This run uses the ASAP7 PDK with modified .lib files. The gates' delay, capacitance and power values were changed, so the results differ from those of the original ASAP7. The other PDK files (.lef, .gds, wire RC) are unchanged.

### src/rtl/tmux_pkg.sv
// Shared constants for the registered one-hot mux: mode encodings and error counter sizing.
// No logic, no latency, no backpressure.
// Imported by tmux_n_reg and tmux_onehot_chk.
package tmux_pkg;

    localparam int TMUX_MODE_ANDOR = 0;
    localparam int TMUX_MODE_PRIO  = 1;

    localparam int             ERR_CNT_W   = 8;
    localparam logic [ERR_CNT_W-1:0] ERR_CNT_MAX = 8'hFF;

endpackage

### src/rtl/tmux_onehot_chk.sv
// Classifies a select vector as empty or multi-hot (one-hot when neither flag is set).
// Latency: purely combinational.
// Backpressure: none.
module tmux_onehot_chk
    import tmux_pkg::*;
#(
    parameter int N = 4
) (
    input  logic [N-1:0] vec,
    output logic         is_zero,
    output logic         is_multi
);

    // Clearing the lowest set bit leaves something only when two or more bits were set.
    logic [N-1:0] low_cleared;

    assign low_cleared = vec & (vec - N'(1));
    assign is_zero     = ~|vec;
    assign is_multi    = |low_cleared;

endmodule

### src/rtl/tmux_n_reg.sv
// N-channel one-hot select mux with a registered output and valid/ready handshake; TMUX_ONEHOT_CHECK_EN adds sel_err/err_cnt.
// Latency: 1 cycle from accept to out_valid/result.
// Backpressure: in_ready = ~out_valid | out_ready; output register holds while stalled.
module tmux_n_reg
    import tmux_pkg::*;
#(
    parameter int WIDTH    = 32,
    parameter int N        = 4,
    parameter int PRIORITY = TMUX_MODE_ANDOR
) (
    input  logic                 clk,
    input  logic                 resetn,
    input  logic                 in_valid,
    output logic                 in_ready,
    input  logic [N-1:0]         sel,
    input  logic [N*WIDTH-1:0]   src,
    output logic                 out_valid,
    input  logic                 out_ready,
    output logic [WIDTH-1:0]     result,
    output logic                 sel_err,
    output logic [ERR_CNT_W-1:0] err_cnt
);

    logic             accept;
    logic [WIDTH-1:0] mux_dat;

    assign in_ready = ~out_valid | out_ready;
    assign accept   = in_valid & in_ready;

    generate
        if (PRIORITY == TMUX_MODE_PRIO) begin : g_prio
            // Walk from the top down so the lowest asserted index is the last writer.
            always_comb begin
                mux_dat = '0;
                for (int i = N - 1; i >= 0; i--) begin
                    if (sel[i]) begin
                        mux_dat = src[i*WIDTH +: WIDTH];
                    end
                end
            end
        end else begin : g_andor
            always_comb begin
                mux_dat = '0;
                for (int i = 0; i < N; i++) begin
                    mux_dat = mux_dat | ({WIDTH{sel[i]}} & src[i*WIDTH +: WIDTH]);
                end
            end
        end
    endgenerate

    always_ff @(posedge clk or negedge resetn) begin
        if (!resetn) begin
            out_valid <= 1'b0;
            result    <= '0;
        end else if (accept) begin
            out_valid <= 1'b1;
            result    <= mux_dat;
        end else if (out_ready) begin
            out_valid <= 1'b0;
        end
    end

`ifdef TMUX_ONEHOT_CHECK_EN
    logic                 sel_zero;
    logic                 sel_multi;
    logic                 sel_bad;
    logic                 sel_err_q;
    logic [ERR_CNT_W-1:0] err_cnt_q;

    tmux_onehot_chk #(
        .N (N)
    ) u_onehot_chk (
        .vec      (sel),
        .is_zero  (sel_zero),
        .is_multi (sel_multi)
    );

    assign sel_bad = sel_zero | sel_multi;

    always_ff @(posedge clk or negedge resetn) begin
        if (!resetn) begin
            sel_err_q <= 1'b0;
            err_cnt_q <= '0;
        end else if (accept) begin
            sel_err_q <= sel_bad;
            if (sel_bad && (err_cnt_q != ERR_CNT_MAX)) begin
                err_cnt_q <= err_cnt_q + ERR_CNT_W'(1);
            end
        end
    end

    assign sel_err = sel_err_q;
    assign err_cnt = err_cnt_q;
`else
    assign sel_err = 1'b0;
    assign err_cnt = '0;
`endif

endmodule

### config.mk
export PLATFORM = asap7
export DESIGN_NAME = tmux_n_reg
export DESIGN_NICKNAME = d
export VERILOG_FILES = /design/src/rtl/tmux_pkg.sv /design/src/rtl/tmux_onehot_chk.sv /design/src/rtl/tmux_n_reg.sv
export SDC_FILE = /design/constraint.sdc
export NUM_CORES = 1
export LEC_CHECK = 0
export ABC_AREA = 1
export BUFFER_PORTS_ARGS = -buffer_cell BUFx2_ASAP7_75t_R
export CORE_MARGIN = 1
export CORE_UTILIZATION = 32
export CORNER = TC
export CTS_CLUSTER_DIAMETER = 5
export CTS_CLUSTER_SIZE = 28
export DETAILED_ROUTE_END_ITERATION = 8
export GPL_TIMING_DRIVEN = 1
export PLACE_DENSITY_LB_ADDON = 0.1
export SKIP_LAST_GASP = 1
export SLEW_MARGIN = 25
export SYNTH_ARGS = -nofsm -noshare
export SYNTH_HDL_FRONTEND = slang
export SYNTH_SLANG_ARGS = --single-unit
export TC_NLDM_LIB_FILES = /design/modified/asap7sc7p5t_AO_RVT_TT_nldm_211120.lib /design/modified/asap7sc7p5t_INVBUF_RVT_TT_nldm_220122.lib /design/modified/asap7sc7p5t_OA_RVT_TT_nldm_211120.lib /design/modified/asap7sc7p5t_SIMPLE_RVT_TT_nldm_211120.lib /design/modified/asap7sc7p5t_SEQ_RVT_TT_nldm_220123.lib
### constraint.sdc
# times in ps, capacitances in fF
create_clock -name clk -period 235 [get_ports clk]
set_input_delay 47 -clock clk [delete_from_list [all_inputs] [get_ports clk]]
set_output_delay 47 -clock clk [all_outputs]
set_load 1 [all_outputs]
### asap7_excerpts/config.mk
# From asap7/config.mk (excerpt)
# The design's config.mk overrides what is set with ?=.
export DONT_USE_CELLS          = *x1p*_ASAP7* *xp*_ASAP7*
export DONT_USE_CELLS          += SDF* ICG*
export PLACE_DENSITY ?= 0.60
export MIN_ROUTING_LAYER       ?= M2
export MIN_CLK_ROUTING_LAYER   ?= M4
export MAX_ROUTING_LAYER       ?= M7
### asap7_excerpts/tech.lef
# From asap7/lef/asap7_tech_1x_201209.lef (excerpt)
LAYER M2
  TYPE ROUTING ;
  DIRECTION HORIZONTAL ;
  WIDTH 0.018 ;
  PITCH 0.045 0.036 ;
END M2
LAYER M3
  TYPE ROUTING ;
  DIRECTION VERTICAL ;
  PITCH 0.036 ;
  WIDTH 0.018 ;
END M3
LAYER M4
  TYPE ROUTING ;
  DIRECTION HORIZONTAL ;
  PITCH 0.048 ;
  WIDTH 0.024 ;
END M4
LAYER M5
  TYPE ROUTING ;
  DIRECTION VERTICAL ;
  PITCH 0.048 ;
  WIDTH 0.024 ;
END M5
LAYER M6
  TYPE ROUTING ;
  DIRECTION HORIZONTAL ;
  PITCH 0.064 ;
  WIDTH 0.032 ;
END M6
LAYER M7
  TYPE ROUTING ;
  DIRECTION VERTICAL ;
  PITCH 0.064 ;
  WIDTH 0.032 ;
  TYPE ROUTING ;
  DIRECTION VERTICAL ;
END M7
# From asap7/lef/asap7sc7p5t_28_R_1x_220121a.lef (excerpt)
SITE asap7sc7p5t
  CLASS CORE ;
  SIZE 0.054 BY 0.270 ;
END asap7sc7p5t
### asap7_excerpts/setRC.tcl
# From asap7/setRC.tcl (excerpt)
# kohm/um and fF/um, for estimates until the routed wires are extracted.
set_layer_rc -layer M2 -resistance 4.62311E-02 -capacitance 1.84542E-01
set_layer_rc -layer M3 -resistance 3.63251E-02 -capacitance 1.53955E-01
set_layer_rc -layer M4 -resistance 2.03083E-02 -capacitance 1.89434E-01
set_layer_rc -layer M5 -resistance 1.93005E-02 -capacitance 1.71593E-01
set_layer_rc -layer M6 -resistance 1.18619E-02 -capacitance 1.76146E-01
set_layer_rc -layer M7 -resistance 1.25311E-02 -capacitance 1.47030E-01
set_wire_rc -signal -resistance 3.23151E-02 -capacitance 1.73323E-01
set_wire_rc -clock -resistance 5.13971E-02 -capacitance 1.44549E-01
### asap7_excerpts/modified/cells.lib
/* modified .lib (not the original values) */
/* An excerpt, not the whole library; the values are the modified ones that the flow read. Cells:
   for some kinds of gate, the type with the most instances after synthesis of the first run. Some
   cells of the worst setup path after synthesis of the first run are included. Some of that path's
   arcs have their delay table, with only the index points near the path's slews and loads. Further
   tables are examples, with their first few index points only. Units and nominal conditions, the
   same in each file, are given once. Everything else is left out. */
/* /design/modified/asap7sc7p5t_AO_RVT_TT_nldm_211120.lib (modified) */
library (asap7sc7p5t_AO_RVT_TT_nldm_211120) {
  delay_model : table_lookup;
  capacitive_load_unit (1,ff);
  leakage_power_unit : "1pW";
  time_unit : "1ps";
  voltage_unit : "1V";
  nom_voltage : 0.7;
  lu_table_template (delay_template_7x7_x1) {
    variable_1 : input_net_transition;
    variable_2 : total_output_net_capacitance;
  }
  power_lut_template (power_template_7x7_x1) {
    variable_1 : input_transition_time;
    variable_2 : total_output_net_capacitance;
  }
  cell (AOI22x1_ASAP7_75t_R) {
    area : 0.1458;
    leakage_power () {
      value : 338.577;
    }
    pin (Y) {
      direction : output;
      function : "(!A1 * !B1) + (!A1 * !B2) + (!A2 * !B1) + (!A2 * !B2)";
      max_capacitance : 46.08;
      timing () {
        related_pin : "A1";
        timing_sense : negative_unate;
        timing_type : combinational;
        cell_rise (delay_template_7x7_x1) {
          index_1 ("5, 10");
          index_2 ("0.72, 1.44");
          values ( \
            "7.02802, 8.7287", \
            "7.94559, 9.6049" \
          );
        }
      }
      internal_power () {
        related_pin : "B2";
        when : "(!A1 * !A2 * B1)";
        rise_power (power_template_7x7_x1) {
          index_1 ("5, 10");
          index_2 ("0.72, 1.44");
          values ( \
            "0.391852, 0.395549", \
            "0.384312, 0.388887" \
          );
        }
      }
    }
    pin (A1) {
      direction : input;
      capacitance : 1.01769;
    }
    pin (A2) {
      direction : input;
      capacitance : 1.1452;
    }
    pin (B1) {
      direction : input;
      capacitance : 0.928582;
    }
    pin (B2) {
      direction : input;
      capacitance : 1.06528;
    }
  }
}
/* /design/modified/asap7sc7p5t_INVBUF_RVT_TT_nldm_220122.lib (modified) */
library (asap7sc7p5t_INVBUF_RVT_TT_nldm_211120) {
  lu_table_template (delay_template_7x7_x1) {
    variable_1 : input_net_transition;
    variable_2 : total_output_net_capacitance;
  }
  cell (BUFx2_ASAP7_75t_R) {
    area : 0.0729;
    leakage_power () {
      value : 167.804;
    }
    pin (Y) {
      direction : output;
      function : "A";
      max_capacitance : 92.16;
    }
    pin (A) {
      direction : input;
      capacitance : 0.662506;
    }
  }
  cell (BUFx6f_ASAP7_75t_R) {
    area : 0.1458;
    pin (Y) {
      direction : output;
      function : "A";
      max_capacitance : 184.32;
      timing () {
        related_pin : "A";
        timing_sense : positive_unate;
        timing_type : combinational;
        cell_rise (delay_template_7x7_x1) {
          index_1 ("20, 40");
          index_2 ("5.76, 11.52, 23.04");
          values ( \
            "17.7058, 21.0985, 27.4501", \
            "21.7526, 25.1826, 31.5659" \
          );
        }
      }
    }
    pin (A) {
      direction : input;
      capacitance : 1.49156;
    }
  }
  cell (INVx1_ASAP7_75t_R) {
    area : 0.04374;
    leakage_power () {
      value : 48.0893;
    }
    pin (Y) {
      direction : output;
      function : "!A";
      max_capacitance : 46.08;
    }
    pin (A) {
      direction : input;
      capacitance : 0.557935;
    }
  }
  cell (INVx6_ASAP7_75t_R) {
    area : 0.11664;
    pin (Y) {
      direction : output;
      function : "!A";
      max_capacitance : 368.64;
      timing () {
        related_pin : "A";
        timing_sense : negative_unate;
        timing_type : combinational;
        cell_fall (delay_template_7x7_x1) {
          index_1 ("20, 40");
          index_2 ("5.76, 11.52");
          values ( \
            "10.0147, 13.7475", \
            "13.202, 18.2621" \
          );
        }
      }
    }
    pin (A) {
      direction : input;
      capacitance : 3.1342;
    }
  }
}
/* /design/modified/asap7sc7p5t_OA_RVT_TT_nldm_211120.lib (modified) */
library (asap7sc7p5t_OA_RVT_TT_nldm_211120) {
  lu_table_template (delay_template_7x7_x1) {
    variable_1 : input_net_transition;
    variable_2 : total_output_net_capacitance;
  }
  cell (OA21x2_ASAP7_75t_R) {
    area : 0.10206;
    leakage_power () {
      value : 277.402;
    }
    pin (Y) {
      direction : output;
      function : "(A1 * B) + (A2 * B)";
      max_capacitance : 92.16;
      timing () {
        related_pin : "A1";
        timing_sense : positive_unate;
        timing_type : combinational;
        cell_rise (delay_template_7x7_x1) {
          index_1 ("5, 10, 20");
          index_2 ("1.44, 2.88, 5.76");
          values ( \
            "13.4623, 15.8161, 19.9015", \
            "14.433, 16.7852, 20.8655", \
            "16.5458, 18.8623, 22.9498" \
          );
        }
      }
    }
    pin (A1) {
      direction : input;
      capacitance : 0.698902;
    }
    pin (A2) {
      direction : input;
      capacitance : 0.736963;
    }
    pin (B) {
      direction : input;
      capacitance : 0.721544;
    }
  }
}
/* /design/modified/asap7sc7p5t_SIMPLE_RVT_TT_nldm_211120.lib (modified) */
library (asap7sc7p5t_SIMPLE_RVT_TT_nldm_211120) {
  lu_table_template (delay_template_7x7_x1) {
    variable_1 : input_net_transition;
    variable_2 : total_output_net_capacitance;
  }
  power_lut_template (power_template_7x7_x1) {
    variable_1 : input_transition_time;
    variable_2 : total_output_net_capacitance;
  }
  cell (AND2x2_ASAP7_75t_R) {
    area : 0.08748;
    leakage_power () {
      value : 212.696;
    }
    pin (Y) {
      direction : output;
      function : "(A * B)";
      max_capacitance : 92.16;
      timing () {
        related_pin : "A";
        timing_sense : positive_unate;
        timing_type : combinational;
        cell_rise (delay_template_7x7_x1) {
          index_1 ("5, 10");
          index_2 ("1.44, 2.88, 5.76");
          values ( \
            "12.754, 15.1059, 19.192", \
            "13.5491, 15.8938, 19.9956" \
          );
        }
      }
      internal_power () {
        related_pin : "B";
        rise_power (power_template_7x7_x1) {
          index_1 ("5, 10");
          index_2 ("1.44, 2.88, 5.76");
          values ( \
            "0.140078, 0.146419, 0.152913", \
            "0.137372, 0.143644, 0.150286" \
          );
        }
      }
    }
    pin (A) {
      direction : input;
      capacitance : 0.579991;
    }
    pin (B) {
      direction : input;
      capacitance : 0.631586;
    }
  }
  cell (NAND2x2_ASAP7_75t_R) {
    area : 0.1458;
    leakage_power () {
      value : 164.224;
    }
    pin (Y) {
      direction : output;
      function : "(!A) + (!B)";
      max_capacitance : 92.16;
      timing () {
        related_pin : "A";
        timing_sense : negative_unate;
        timing_type : combinational;
        cell_rise (delay_template_7x7_x1) {
          index_1 ("10, 20, 40");
          index_2 ("5.76, 11.52");
          values ( \
            "16.9209, 26.2227", \
            "19.8741, 29.1985", \
            "25.9897, 35.4122" \
          );
        }
      }
    }
    pin (A) {
      direction : input;
      capacitance : 2.26802;
    }
    pin (B) {
      direction : input;
      capacitance : 2.40663;
    }
  }
  cell (TIEHIx1_ASAP7_75t_R) {
    area : 0.04374;
    leakage_power () {
      value : 1.30648;
    }
    pin (H) {
      direction : output;
      function : "1";
    }
  }
}
/* /design/modified/asap7sc7p5t_SEQ_RVT_TT_nldm_220123.lib (modified) */
library (asap7sc7p5t_SEQ_RVT_TT_nldm_220123) {
  lu_table_template (delay_template_7x7) {
    variable_1 : input_net_transition;
    variable_2 : total_output_net_capacitance;
  }
  power_lut_template (passive_power_template_7x1) {
    variable_1 : input_transition_time;
  }
  cell (DFFASRHQNx1_ASAP7_75t_R) {
    area : 0.37908;
    leakage_power () {
      value : 412.634;
    }
    pin (QN) {
      direction : output;
      function : "IQN";
      max_capacitance : 46.08;
      timing () {
        related_pin : "CLK";
        timing_sense : non_unate;
        timing_type : rising_edge;
        cell_rise (delay_template_7x7) {
          index_1 ("5, 10");
          index_2 ("2.88, 5.76");
          values ( \
            "53.3013, 64.8691", \
            "54.7189, 66.2875" \
          );
        }
      }
    }
    pin (CLK) {
      direction : input;
      capacitance : 0.476786;
      internal_power () {
        when : "(!D * !RESETN * !SETN * !QN)";
        rise_power (passive_power_template_7x1) {
          index_1 ("5, 10");
          values ( \
            "0.355129, 0.351264" \
          );
        }
      }
    }
    pin (D) {
      direction : input;
      capacitance : 0.578529;
    }
    pin (RESETN) {
      direction : input;
      capacitance : 0.761984;
    }
    pin (SETN) {
      direction : input;
      capacitance : 1.11183;
    }
    ff (IQN,IQNN) {
      clear : "!SETN";
      clocked_on : "CLK";
      next_state : "!D";
      preset : "!RESETN";
    }
  }
}
(results with the modified .lib)
The excerpt's cells in the synthesized netlist of the first run
Cells by type: AOI22x1 (count 64, total area 9.331 sq um); DFFASRHQNx1 (count 33, total area 12.510 sq um); INVx1 (count 33, total area 1.443 sq um); AND2x2 (count 32, total area 2.799 sq um); BUFx2 (count 23, total area 1.677 sq um); BUFx6f (count 3, total area 0.437 sq um); NAND2x2 (count 1, total area 0.146 sq um); INVx6 (count 1, total area 0.117 sq um); OA21x2 (count 1, total area 0.102 sq um); TIEHIx1 (count 1, total area 0.044 sq um); other types (5) (count 71, total area 8.121 sq um); total (count 263, total area 36.727 sq um).

Cell delays on the worst setup path before layout of the first run
Ideal clock, no wire load.

Kind: reg-to-output. Launch clock arrival: 0.0 ps.

Arc by arc: DFFASRHQNx1 (arc CLK->QN, edge in and out rise->rise, input transition 0.0 ps, load capacitance 3.82 fF, arc delay 55.7 ps); INVx6 (arc A->Y, edge in and out rise->fall, input transition 38.7 ps, load capacitance 3.70 fF, arc delay 11.2 ps); NAND2x2 (arc A->Y, edge in and out fall->rise, input transition 11.9 ps, load capacitance 7.22 fF, arc delay 19.8 ps); BUFx6f (arc A->Y, edge in and out rise->rise, input transition 31.3 ps, load capacitance 9.24 fF, arc delay 22.1 ps).

Data arrival time: 108.8 ps. Data required time: 188.0 ps. Slack: 79.2 ps.

(results with the modified .lib)
==> flow_metrics.env, run 1 <==
export IMPL_synth_xor_area_share_pct=0
export IMPL_netlist_area_um2=36.7
export IMPL_cts_hold_buf=0
export IMPL_routed_wl_um=1080
export IMPL_core_um2=112
export IMPL_status="completed"
export IMPL_routabilityCongestion=0.518
export IMPL_cp_arrival_ps=173
export IMPL_drc_errors=0
export IMPL_dp_final_hpwl_um=830
export IMPL_wl_m4_um=135
export IMPL_maxCapViolations=0
export IMPL_layout_common_cells="BUFx2 (169), AOI22x1 (64), AOI21x1 (64)"
export IMPL_power_internal_mw=0.387
export IMPL_sequentialPowerShare_pct=43.4
export IMPL_multiInputGateArea_um2=19.9
export IMPL_seq_area_frac_synth_pct=34.1
export IMPL_fmax_mhz=4540
export IMPL_antenna_left=0
export IMPL_cp_start_kind="flop"
export IMPL_cts_tree="done"
export IMPL_yosysUniqueCellTypes=15
export IMPL_grt_max_degree=34
export IMPL_port_buffers=169
export IMPL_synth_adder_area_share_pct=0
export IMPL_synth_seq_cells=33
export IMPL_place_inst=525
export IMPL_grt_pass1_vias=3298
export IMPL_gr_total_overflow=0
export IMPL_wl_per_cell_um=2.03
export IMPL_syn_instance_count=263
export IMPL_post_cts_repair_setup_buffers=0
export IMPL_min_period_ps=220
export IMPL_clock_skew_ps=2.25
export IMPL_worstMarginPinSlew_ps=131
export IMPL_finalInstanceArea_um2=51.9
export IMPL_clockBufferDepth=2
export IMPL_maxSlewHeadroom_pct=58.9
export IMPL_synth_comb_area_leader="compound AO/OA/AOI/OAI gates"
export IMPL_drive_gt1_share_pct=47.3
export IMPL_synthSimpleGateAreaFrac_pct=8.02
export IMPL_ios=179
export IMPL_fin_util_pct=46.3
export IMPL_syn_area_per_cell_um2=0.140
export IMPL_yosysWarnings=1
export IMPL_finalMaxSlewViolations=0
export IMPL_cts_buffers=5
export IMPL_power_share_clock_pct=18.2
export IMPL_die_h_um=12.7
export IMPL_p_per_area_nw_per_um2=10900
export IMPL_drtPass1Iterations=3
export IMPL_rsz0062_at_grt="false"
export IMPL_clk_pin_slew_ps=16
export IMPL_grt_total_usage_pct=8.04
export IMPL_regArea_um2=12.5
export IMPL_nNetsFinal=590
export IMPL_dpl_cell_area_um2=51.2
export IMPL_p_switching_mw=0.179
export IMPL_wl_m2_um=394
export IMPL_finalSetupTns_ps=0
export IMPL_area_growth_synth_to_final_pct=41.3
export IMPL_setup_worst_path_class="reg2out"
export IMPL_comb_power_share_pct=38.4
export IMPL_cp_max_fo=13
export IMPL_grt_first_pass_wirelength_um=1630
export IMPL_die_width_um=12.7
export IMPL_post_route_period_util_pct=93.8
export IMPL_mostFrequentLayoutCell="BUFx2"
export IMPL_p_leak_nw=52.4
export IMPL_viasPerCell=6.23
export IMPL_cts_root_buffer="BUFx4"
export IMPL_cts_resized=0
export IMPL_finalSetupViolCount=0
export IMPL_sw_frac_of_total_pct=31.6
export IMPL_cp_required_ps=188
export IMPL_setup_worst_path_end_class="primary output"
export IMPL_wl_m3_um=461
export IMPL_cts_sinks=33
export IMPL_drt_iter0_drc=55
export IMPL_hold_viol_final=0
export IMPL_layout_cells_non_filler=533
export IMPL_holdCritPathClass="in2async"
export IMPL_fillers=632
export IMPL_die_area_um2=162
export IMPL_synth_compound_area_share_pct=46.2
export IMPL_clock_latency_ps=44
export IMPL_vdd_drop_max_mv=3.03
export IMPL_diodes=0
export IMPL_htreeDepth=2
export IMPL_dr_total_vias=3319
export IMPL_start_util_pct=32.8
export IMPL_core_rowCount=39
## stage by stage
step           total power, mW  hold WS, ps  setup slack, ps
2_1_floorplan            0.379         29.6             79.2
3_3_place_gp             0.470         49.3             55.5
3_5_place_dp             0.471         49.5             55.1
4_1_cts                  0.572         22.2             13.4
5_1_grt                  0.589         21.1             7.96
6_report                 0.567         21.2             14.5
## synth_stat cells
cell / count / area share [%]
AND2x2: 32 / 7.6
AO21x1: 1 / 0.24
AOI21x1: 64 / 20
AOI22x1: 64 / 25
BUFx2: 23 / 4.6
BUFx3: 2 / 0.48
BUFx4f: 3 / 0.95
BUFx6f: 3 / 1.2
DFFASRHQNx1: 33 / 34
INVx1: 33 / 3.9
INVx6: 1 / 0.32
NAND2x2: 1 / 0.40
OA21x2: 1 / 0.28
TIEHIx1: 1 / 0.12
TIELOx1: 1 / 0.12
## state kept, by name (all words and copies together) (netlist names)
register / cells
result: 32
out_valid: 1
## critical path: stages, from the launching register on
cell,delay (ps)
DFFASRHQNx1,60
INVx6,11
NAND2x2,31
BUFx2,26
## cells by family after synthesis
family                 after synthesis
other                                2
buffers and inverters               65
DFF                                 33
and+or+nand+nor                     33
AOI/OAI and AO/OA                  130
## final timing paths
kind                         endpoint  slack [ps]       start  depth (start not counted)
max reg2reg                result[12]          62   out_valid                          5
min in group clk           result[23]          23    src[119]                          4
min reg2reg                result[29]          49  result[29]                          3
max in group asynchronous  result[13]         182      resetn                          1
max                          in_ready          15   out_valid                          3
min                        result[27]          21      resetn                          1
## power groups by stage
stage	registers, mW	clock network (mW)	logic (mW)
detailed placement	0.251	0	0.220
finish	0.246	0.103	0.217
floorplan	0.250	0	0.129
CTS	0.246	0.105	0.221
global route	0.247	0.111	0.232
global placement	0.251	0	0.219
## cell type report
class | count | share of cell area [%]
Multi-Input combinational cell | 163 | 38.4
Tap cell | 78 | 4.38
Clock inverter | 3 | 0.253
Clock buffer | 5 | 0.983
Tie cell | 42 | 3.54
Timing Repair Buffer | 175 | 25.3
Inverter | 34 | 3.01
Sequential cell | 33 | 24.1
## layer usage
| layer | GRT usage [%] | share of wire [%] |
|---|---|---|
| M7 | 0 | 0 |
| M6 | 0 | 0 |
| M5 | 3.98 | 8.2 |
| M4 | 4.25 | 13 |
| M3 | 14.5 | 43 |
| M2 | 17.3 | 36 |
Note: power is estimated with default switching activity, not from simulation.
==> run 2: changes to the inputs <==
--- a/config.mk
+++ b/config.mk
@@ -15,6 +15,7 @@
 export DETAILED_ROUTE_END_ITERATION = 8
 export GPL_TIMING_DRIVEN = 1
 export PLACE_DENSITY_LB_ADDON = 0.1
+export SETUP_SLACK_MARGIN = 30.0
 export SKIP_LAST_GASP = 1
 export SLEW_MARGIN = 25
 export SYNTH_ARGS = -nofsm -noshare
(results with the modified .lib)
==> run 2 against run 1 <==
  * Maximum frequency increased by 16%
  * Clock-buffer cell count unchanged
  * Register-to-register slack got worse by 3 ps
  * Non-clock buffer count increased by 1
  * Die area unchanged
  * Clock power about the same
  * Clock skew about the same
  * Hold slack got worse by 0.13 ps
  * Combinational power about the same
  * Largest power group unchanged
==> flow_metrics.env, run 2 (synthesis results as in run 1) <==
export IMPL_status="completed"
export IMPL_setup_worst_path_end_class="primary output"
export IMPL_cts_tree="done"
export IMPL_drive_gt1_share_pct=47.4
export IMPL_worstMarginPinSlew_ps=131
export IMPL_path_delay_family="flip-flops"
export IMPL_critPathMaxStageDelay_ps=62
export IMPL_top_regs="result (32), out_valid (1)"
export IMPL_finalSetupTns_ps=0
export IMPL_post_route_period_util_pct=81.1
export IMPL_diodes=0
export IMPL_die_width_um=12.7
export IMPL_finalSetupViolCount=0
export IMPL_cp_max_fo=3
export IMPL_core_rowCount=39
export IMPL_cp_arrival_ps=144
export IMPL_maxSlewHeadroom_pct=59.1
export IMPL_rsz0062_at_grt="false"
export IMPL_grt_first_pass_wirelength_um=1640
export IMPL_grt_total_usage_pct=8.05
export IMPL_port_buffers=169
export IMPL_maxCapViolations=0
export IMPL_clock_skew_ps=2.26
export IMPL_p_per_area_nw_per_um2=10900
export IMPL_gr_total_overflow=0
export IMPL_cp_required_ps=188
export IMPL_nNetsFinal=591
export IMPL_drc_errors=0
export IMPL_clock_latency_ps=44
export IMPL_antenna_left=0
export IMPL_area_growth_synth_to_final_pct=41.5
export IMPL_die_area_um2=162
export IMPL_setup_slack_ps=44.4
export IMPL_cts_sinks=33
export IMPL_regMostFlops="result"
export IMPL_wl_per_cell_um=2.02
export IMPL_largest_reg_flops=32
export IMPL_holdCritPathClass="in2async"
export IMPL_dr_total_vias=3321
export IMPL_setup_worst_path_class="reg2out"
export IMPL_htreeDepth=2
export IMPL_mostFrequentLayoutCell="BUFx2"
export IMPL_core_um2=112
export IMPL_grt_pass1_vias=3298
export IMPL_routabilityCongestion=0.518
export IMPL_path_cells="INVx6 -> NAND2x2 -> BUFx2"
export IMPL_drt_iter0_drc=49
export IMPL_vdd_drop_max_mv=3.03
export IMPL_p_leak_nw=52.5
export IMPL_clockBufferDepth=2
export IMPL_cp_start_kind="flop"
export IMPL_fillers=632
export IMPL_finalMaxSlewViolations=0
export IMPL_die_h_um=12.7
export IMPL_cpMaxStageDelayCell="DFFASRHQNx1"
export IMPL_clk_pin_slew_ps=16
export IMPL_cts_root_buffer="BUFx4"
export IMPL_start_util_pct=32.8
export IMPL_pre_cts_ws_ps=55.1
export IMPL_path_buf_inv=2
export IMPL_cts_buffers=5
export IMPL_ios=179
export IMPL_fmax_mhz=5250
export IMPL_hold_viol_final=0
export IMPL_drtPass1Iterations=3
export IMPL_min_period_ps=191
export IMPL_viasPerCell=6.22
export IMPL_grt_max_degree=34
export IMPL_routed_wl_um=1080
export IMPL_dp_final_hpwl_um=830
export IMPL_layout_common_cells="BUFx2 (169), AOI22x1 (64), AOI21x1 (64)"
[run 2: worst paths after layout]
check / slack (ps) / startpoint / end / depth (start not counted)
worst min-delay path: 21 / resetn / result[27] / 1
worst max-delay path: 44 / out_valid / in_ready / 3
worst min register to register: 49 / result[29] / result[29] / 3
worst max register to register: 59 / out_valid / result[12] / 6
max in group asynchronous: 182 / resetn / result[13] / 1
min in group clk: 23 / src[119] / result[23] / 4
[run 2: layer usage]
layer  vias to the layer above  wire length, µm  GRT usage [%]
M7                           -                0              0
M6                           2                0              0
M5                           2               89           3.98
M4                          99              135           4.25
M3                         281              460           14.5
M2                        1680              394           17.3
M1                        1257                -              -
[run 2: through the flow]
step,instances,utilization [%],power (mW),hold slack [ps],cell area [µm²]
final,534,46.4,0.567,21.0,52.0
after global routing,534,46.4,0.590,21.1,52.0
after CTS,534,46.4,0.573,22.2,52.0
after detailed placement,525,45.8,0.471,49.5,51.2
after global placement,525,45.8,0.470,49.3,51.2
after floorplan,303,-,0.379,29.6,38.5
[run 2: where the power goes]
group | internal [mW] | switching, mW | leakage [nW]
logic | 0.101 | 0.117 | 42.5
registers | 0.240 | 0.00630 | 9.17
clock network | 0.0468 | 0.0565 | 0.806
[run 2: repair_timing]
action / 4_1_cts / 5_1_grt
hold buffers: 0 / 0
setup buffers: 1 / 0
gates resized for setup: 0 / 0
endpoints found under the setup margin: 1 / 0
[run 2: worst register-to-register path, stage delays in order, from the launching register on]
cell         delay (ps)
DFFASRHQNx1          60
INVx6                12
NAND2x2              10
BUFx3                27
BUFx6f               31
AOI21x1              14
AOI21x1               8
[run 2: final cells by class]
cell class | instances | area (µm²) | area share [%]
Multi-Input combinational cell | 163 | 19.9 | 38.3
Timing Repair Buffer | 176 | 13.2 | 25.4
Tap cell | 78 | 2.27 | 4.38
Sequential cell | 33 | 12.5 | 24.1
Inverter | 34 | 1.56 | 3.00
Clock buffer | 5 | 0.510 | 0.982
Clock inverter | 3 | 0.131 | 0.252
Tie cell | 42 | 1.84 | 3.53
==> run 3: changes to the inputs <==
==> constraint.sdc (replaced) <==
# times in ps, capacitances in fF
create_clock -name clk -period 190 [get_ports clk]
set_input_delay 38 -clock clk [delete_from_list [all_inputs] [get_ports clk]]
set_output_delay 38 -clock clk [all_outputs]
set_load 1 [all_outputs]
(results with the modified .lib)
==> run 3 against run 2 <==
  * Final area rose by 8.4%
  * Sequential power rose by 26%
  * Combinational power rose by 54%
  * Core utilization rose by 3.9 points
  * Critical path type unchanged
  * Final cell count rose by 6.7%
  * Global-route usage rose by 0.070 points
  * Register-to-register slack got worse by 36 ps
  * Wire length rose by 1.5%
  * Hold slack got worse by 6.9 ps
  * Largest power group is now combinational cells
  * Total power rose by 39%
==> flow_metrics.env, run 3 (synthesis results as in run 1) <==
export IMPL_area_growth_synth_to_final_pct=53.4
export IMPL_critPathMaxStageDelay_ps=62
export IMPL_p_per_area_nw_per_um2=14000
export IMPL_status="completed"
export IMPL_grtUsagem2_pct=17.1
export IMPL_finalSetupTns_ps=0
export IMPL_cts_tree="done"
export IMPL_antenna_left=0
export IMPL_cp_required_ps=152
export IMPL_holdCritStartpoint="src[109]"
export IMPL_layout_common_cells="BUFx2 (142), AOI22x1 (64), AOI21x1 (64)"
export IMPL_drt_iter0_drc=32
export IMPL_vdd_drop_max_mv=4.81
export IMPL_die_width_um=12.7
export IMPL_grt_total_usage_pct=8.12
export IMPL_dp_final_hpwl_um=842
export IMPL_cp_start_kind="flop"
export IMPL_grt_pass1_vias=3410
export IMPL_setup_worst_path_class="reg2out"
export IMPL_regArea_um2=12.5
export IMPL_gr_total_overflow=0
export IMPL_holdPathStages=4
export IMPL_path_delay_family="flip-flops"
export IMPL_nNetsFinal=628
export IMPL_routabilityCongestion=0.524
export IMPL_finalSetupViolCount=0
export IMPL_largest_reg_flops=32
export IMPL_diodes=0
export IMPL_viasPerCell=6.07
export IMPL_holdWs_ps=14.2
export IMPL_setup_worst_path_end_class="primary output"
export IMPL_start_util_pct=32.8
export IMPL_cts_buffers=5
export IMPL_post_route_period_util_pct=95.0
export IMPL_timing_rr_start="out_valid"
export IMPL_busiest_layer="M2"
export IMPL_p_leak_nw=61.0
export IMPL_cp_arrival_ps=143
export IMPL_htreeDepth=2
export IMPL_cts_root_buffer="BUFx4"
export IMPL_ios=179
export IMPL_drive_gt1_share_pct=58.1
export IMPL_worstMarginPinSlew_ps=126
export IMPL_grt_max_degree=34
export IMPL_die_h_um=12.7
export IMPL_dr_total_vias=3460
export IMPL_core_um2=112
export IMPL_mostFrequentLayoutCell="BUFx2"
export IMPL_min_period_ps=180
export IMPL_rr_endpoint="result[11]"
export IMPL_hold_viol_final=0
export IMPL_core_rowCount=39
export IMPL_r2r_cells=6
export IMPL_finalMaxSlewViolations=0
export IMPL_port_buffers=169
export IMPL_drtPass1Iterations=3
export IMPL_routed_wl_um=1100
export IMPL_path_buf_inv=2
export IMPL_clk_pin_slew_ps=17
export IMPL_r2r_slack_ps=23
export IMPL_fmax_mhz=5540
export IMPL_regMostFlops="result"
export IMPL_clock_skew_ps=2.28
export IMPL_fillers=664
export IMPL_maxCapViolations=0
export IMPL_top_regs="result (32), out_valid (1)"
export IMPL_use_m3_pct=14.7
export IMPL_rsz0062_at_grt="true"
export IMPL_drc_errors=0
export IMPL_clockBufferDepth=2
export IMPL_cts_sinks=33
export IMPL_multiInputGateArea_um2=19.9
export IMPL_cpMaxStageDelayCell="DFFASRHQNx1"
export IMPL_maxSlewHeadroom_pct=60.7
export IMPL_hold_path_end="result[13]"
export IMPL_cp_max_fo=3
export IMPL_path_cells="INVx6 -> NAND2x2 -> BUFx3"
export IMPL_grt_first_pass_wirelength_um=1680
export IMPL_clock_latency_ps=43
export IMPL_m4_usage_pct=4.35
export IMPL_die_area_um2=162
export IMPL_wl_per_cell_um=1.92
export IMPL_cts_hold_buf=0
export IMPL_holdCritPathClass="in2reg"
run 3: cell count changes in the layout (fill, tap and decap cells not counted):
cell / before / now
BUFx3: 2 / 63
BUFx2: 169 / 142
INVx2: 0 / 32
BUFx6f: 5 / 8
INVx1: 36 / 2
BUFx8: 0 / 1
run 3: layer usage:
metal	share of wire, %	vias to the layer above	routed length [µm]
M5	8.8	0	96
M3	43	255	470
M1	-	1330	-
M6	0	0	0
M2	36	1775	397
M4	12	100	132
M7	0	-	0
run 3: worst max-delay path by stage:
stage,from,depth (start not counted),slack (ps),end
6_report,out_valid,3,10,in_ready
5_1_grt,out_valid,3,5,in_ready
4_1_cts,out_valid,3,8,in_ready
3_5_place_dp,out_valid,5,31,result[3]
3_3_place_gp,out_valid,5,33,result[13]
2_1_floorplan,out_valid,3,43,in_ready
run 3: area by class of cell:
| type | instances | area share [%] |
|---|---|---|
| tap | 78 | 4.04 |
| timing repair buffer | 213 | 30.2 |
| inverter | 34 | 3.60 |
| tie | 42 | 3.26 |
| clock buffer | 6 | 1.22 |
| multi-input combinational | 163 | 35.4 |
| sequential | 33 | 22.2 |
| clock inverter | 1 | 0.0776 |
run 3: what timing repair did:
item                                    CTS  global route
setup buffers                             3            28
pin swaps                                 1             0
gates resized for setup                  31            30
endpoints found under the setup margin   39            59
run 3: worst register-to-register path, stage delays in order (launching register included):
cell         delay (ps)
DFFASRHQNx1          61
INVx6                12
NAND2x2              10
BUFx3                25
BUFx6f               25
AOI21x1              13
AOI21x1               8
run 3: metrics by stage:
stage	setup WS, ps	cells	instance area, µm²	power (mW)	utilization [%]
global placement	33.3	532	52.0	0.587	46.4
CTS	8.09	542	53.5	0.743	47.7
floorplan	43.2	303	38.5	0.469	-
global route	5.29	570	56.3	0.821	50.3
detailed placement	31.2	532	52.0	0.588	46.4
finish	9.50	570	56.3	0.791	50.3
run 3: power by group:
group | switching, mW | internal (mW)
clock | 0.0690 | 0.0762
combinational | 0.156 | 0.179
sequential | 0.0138 | 0.297
total | 0.239 | 0.552
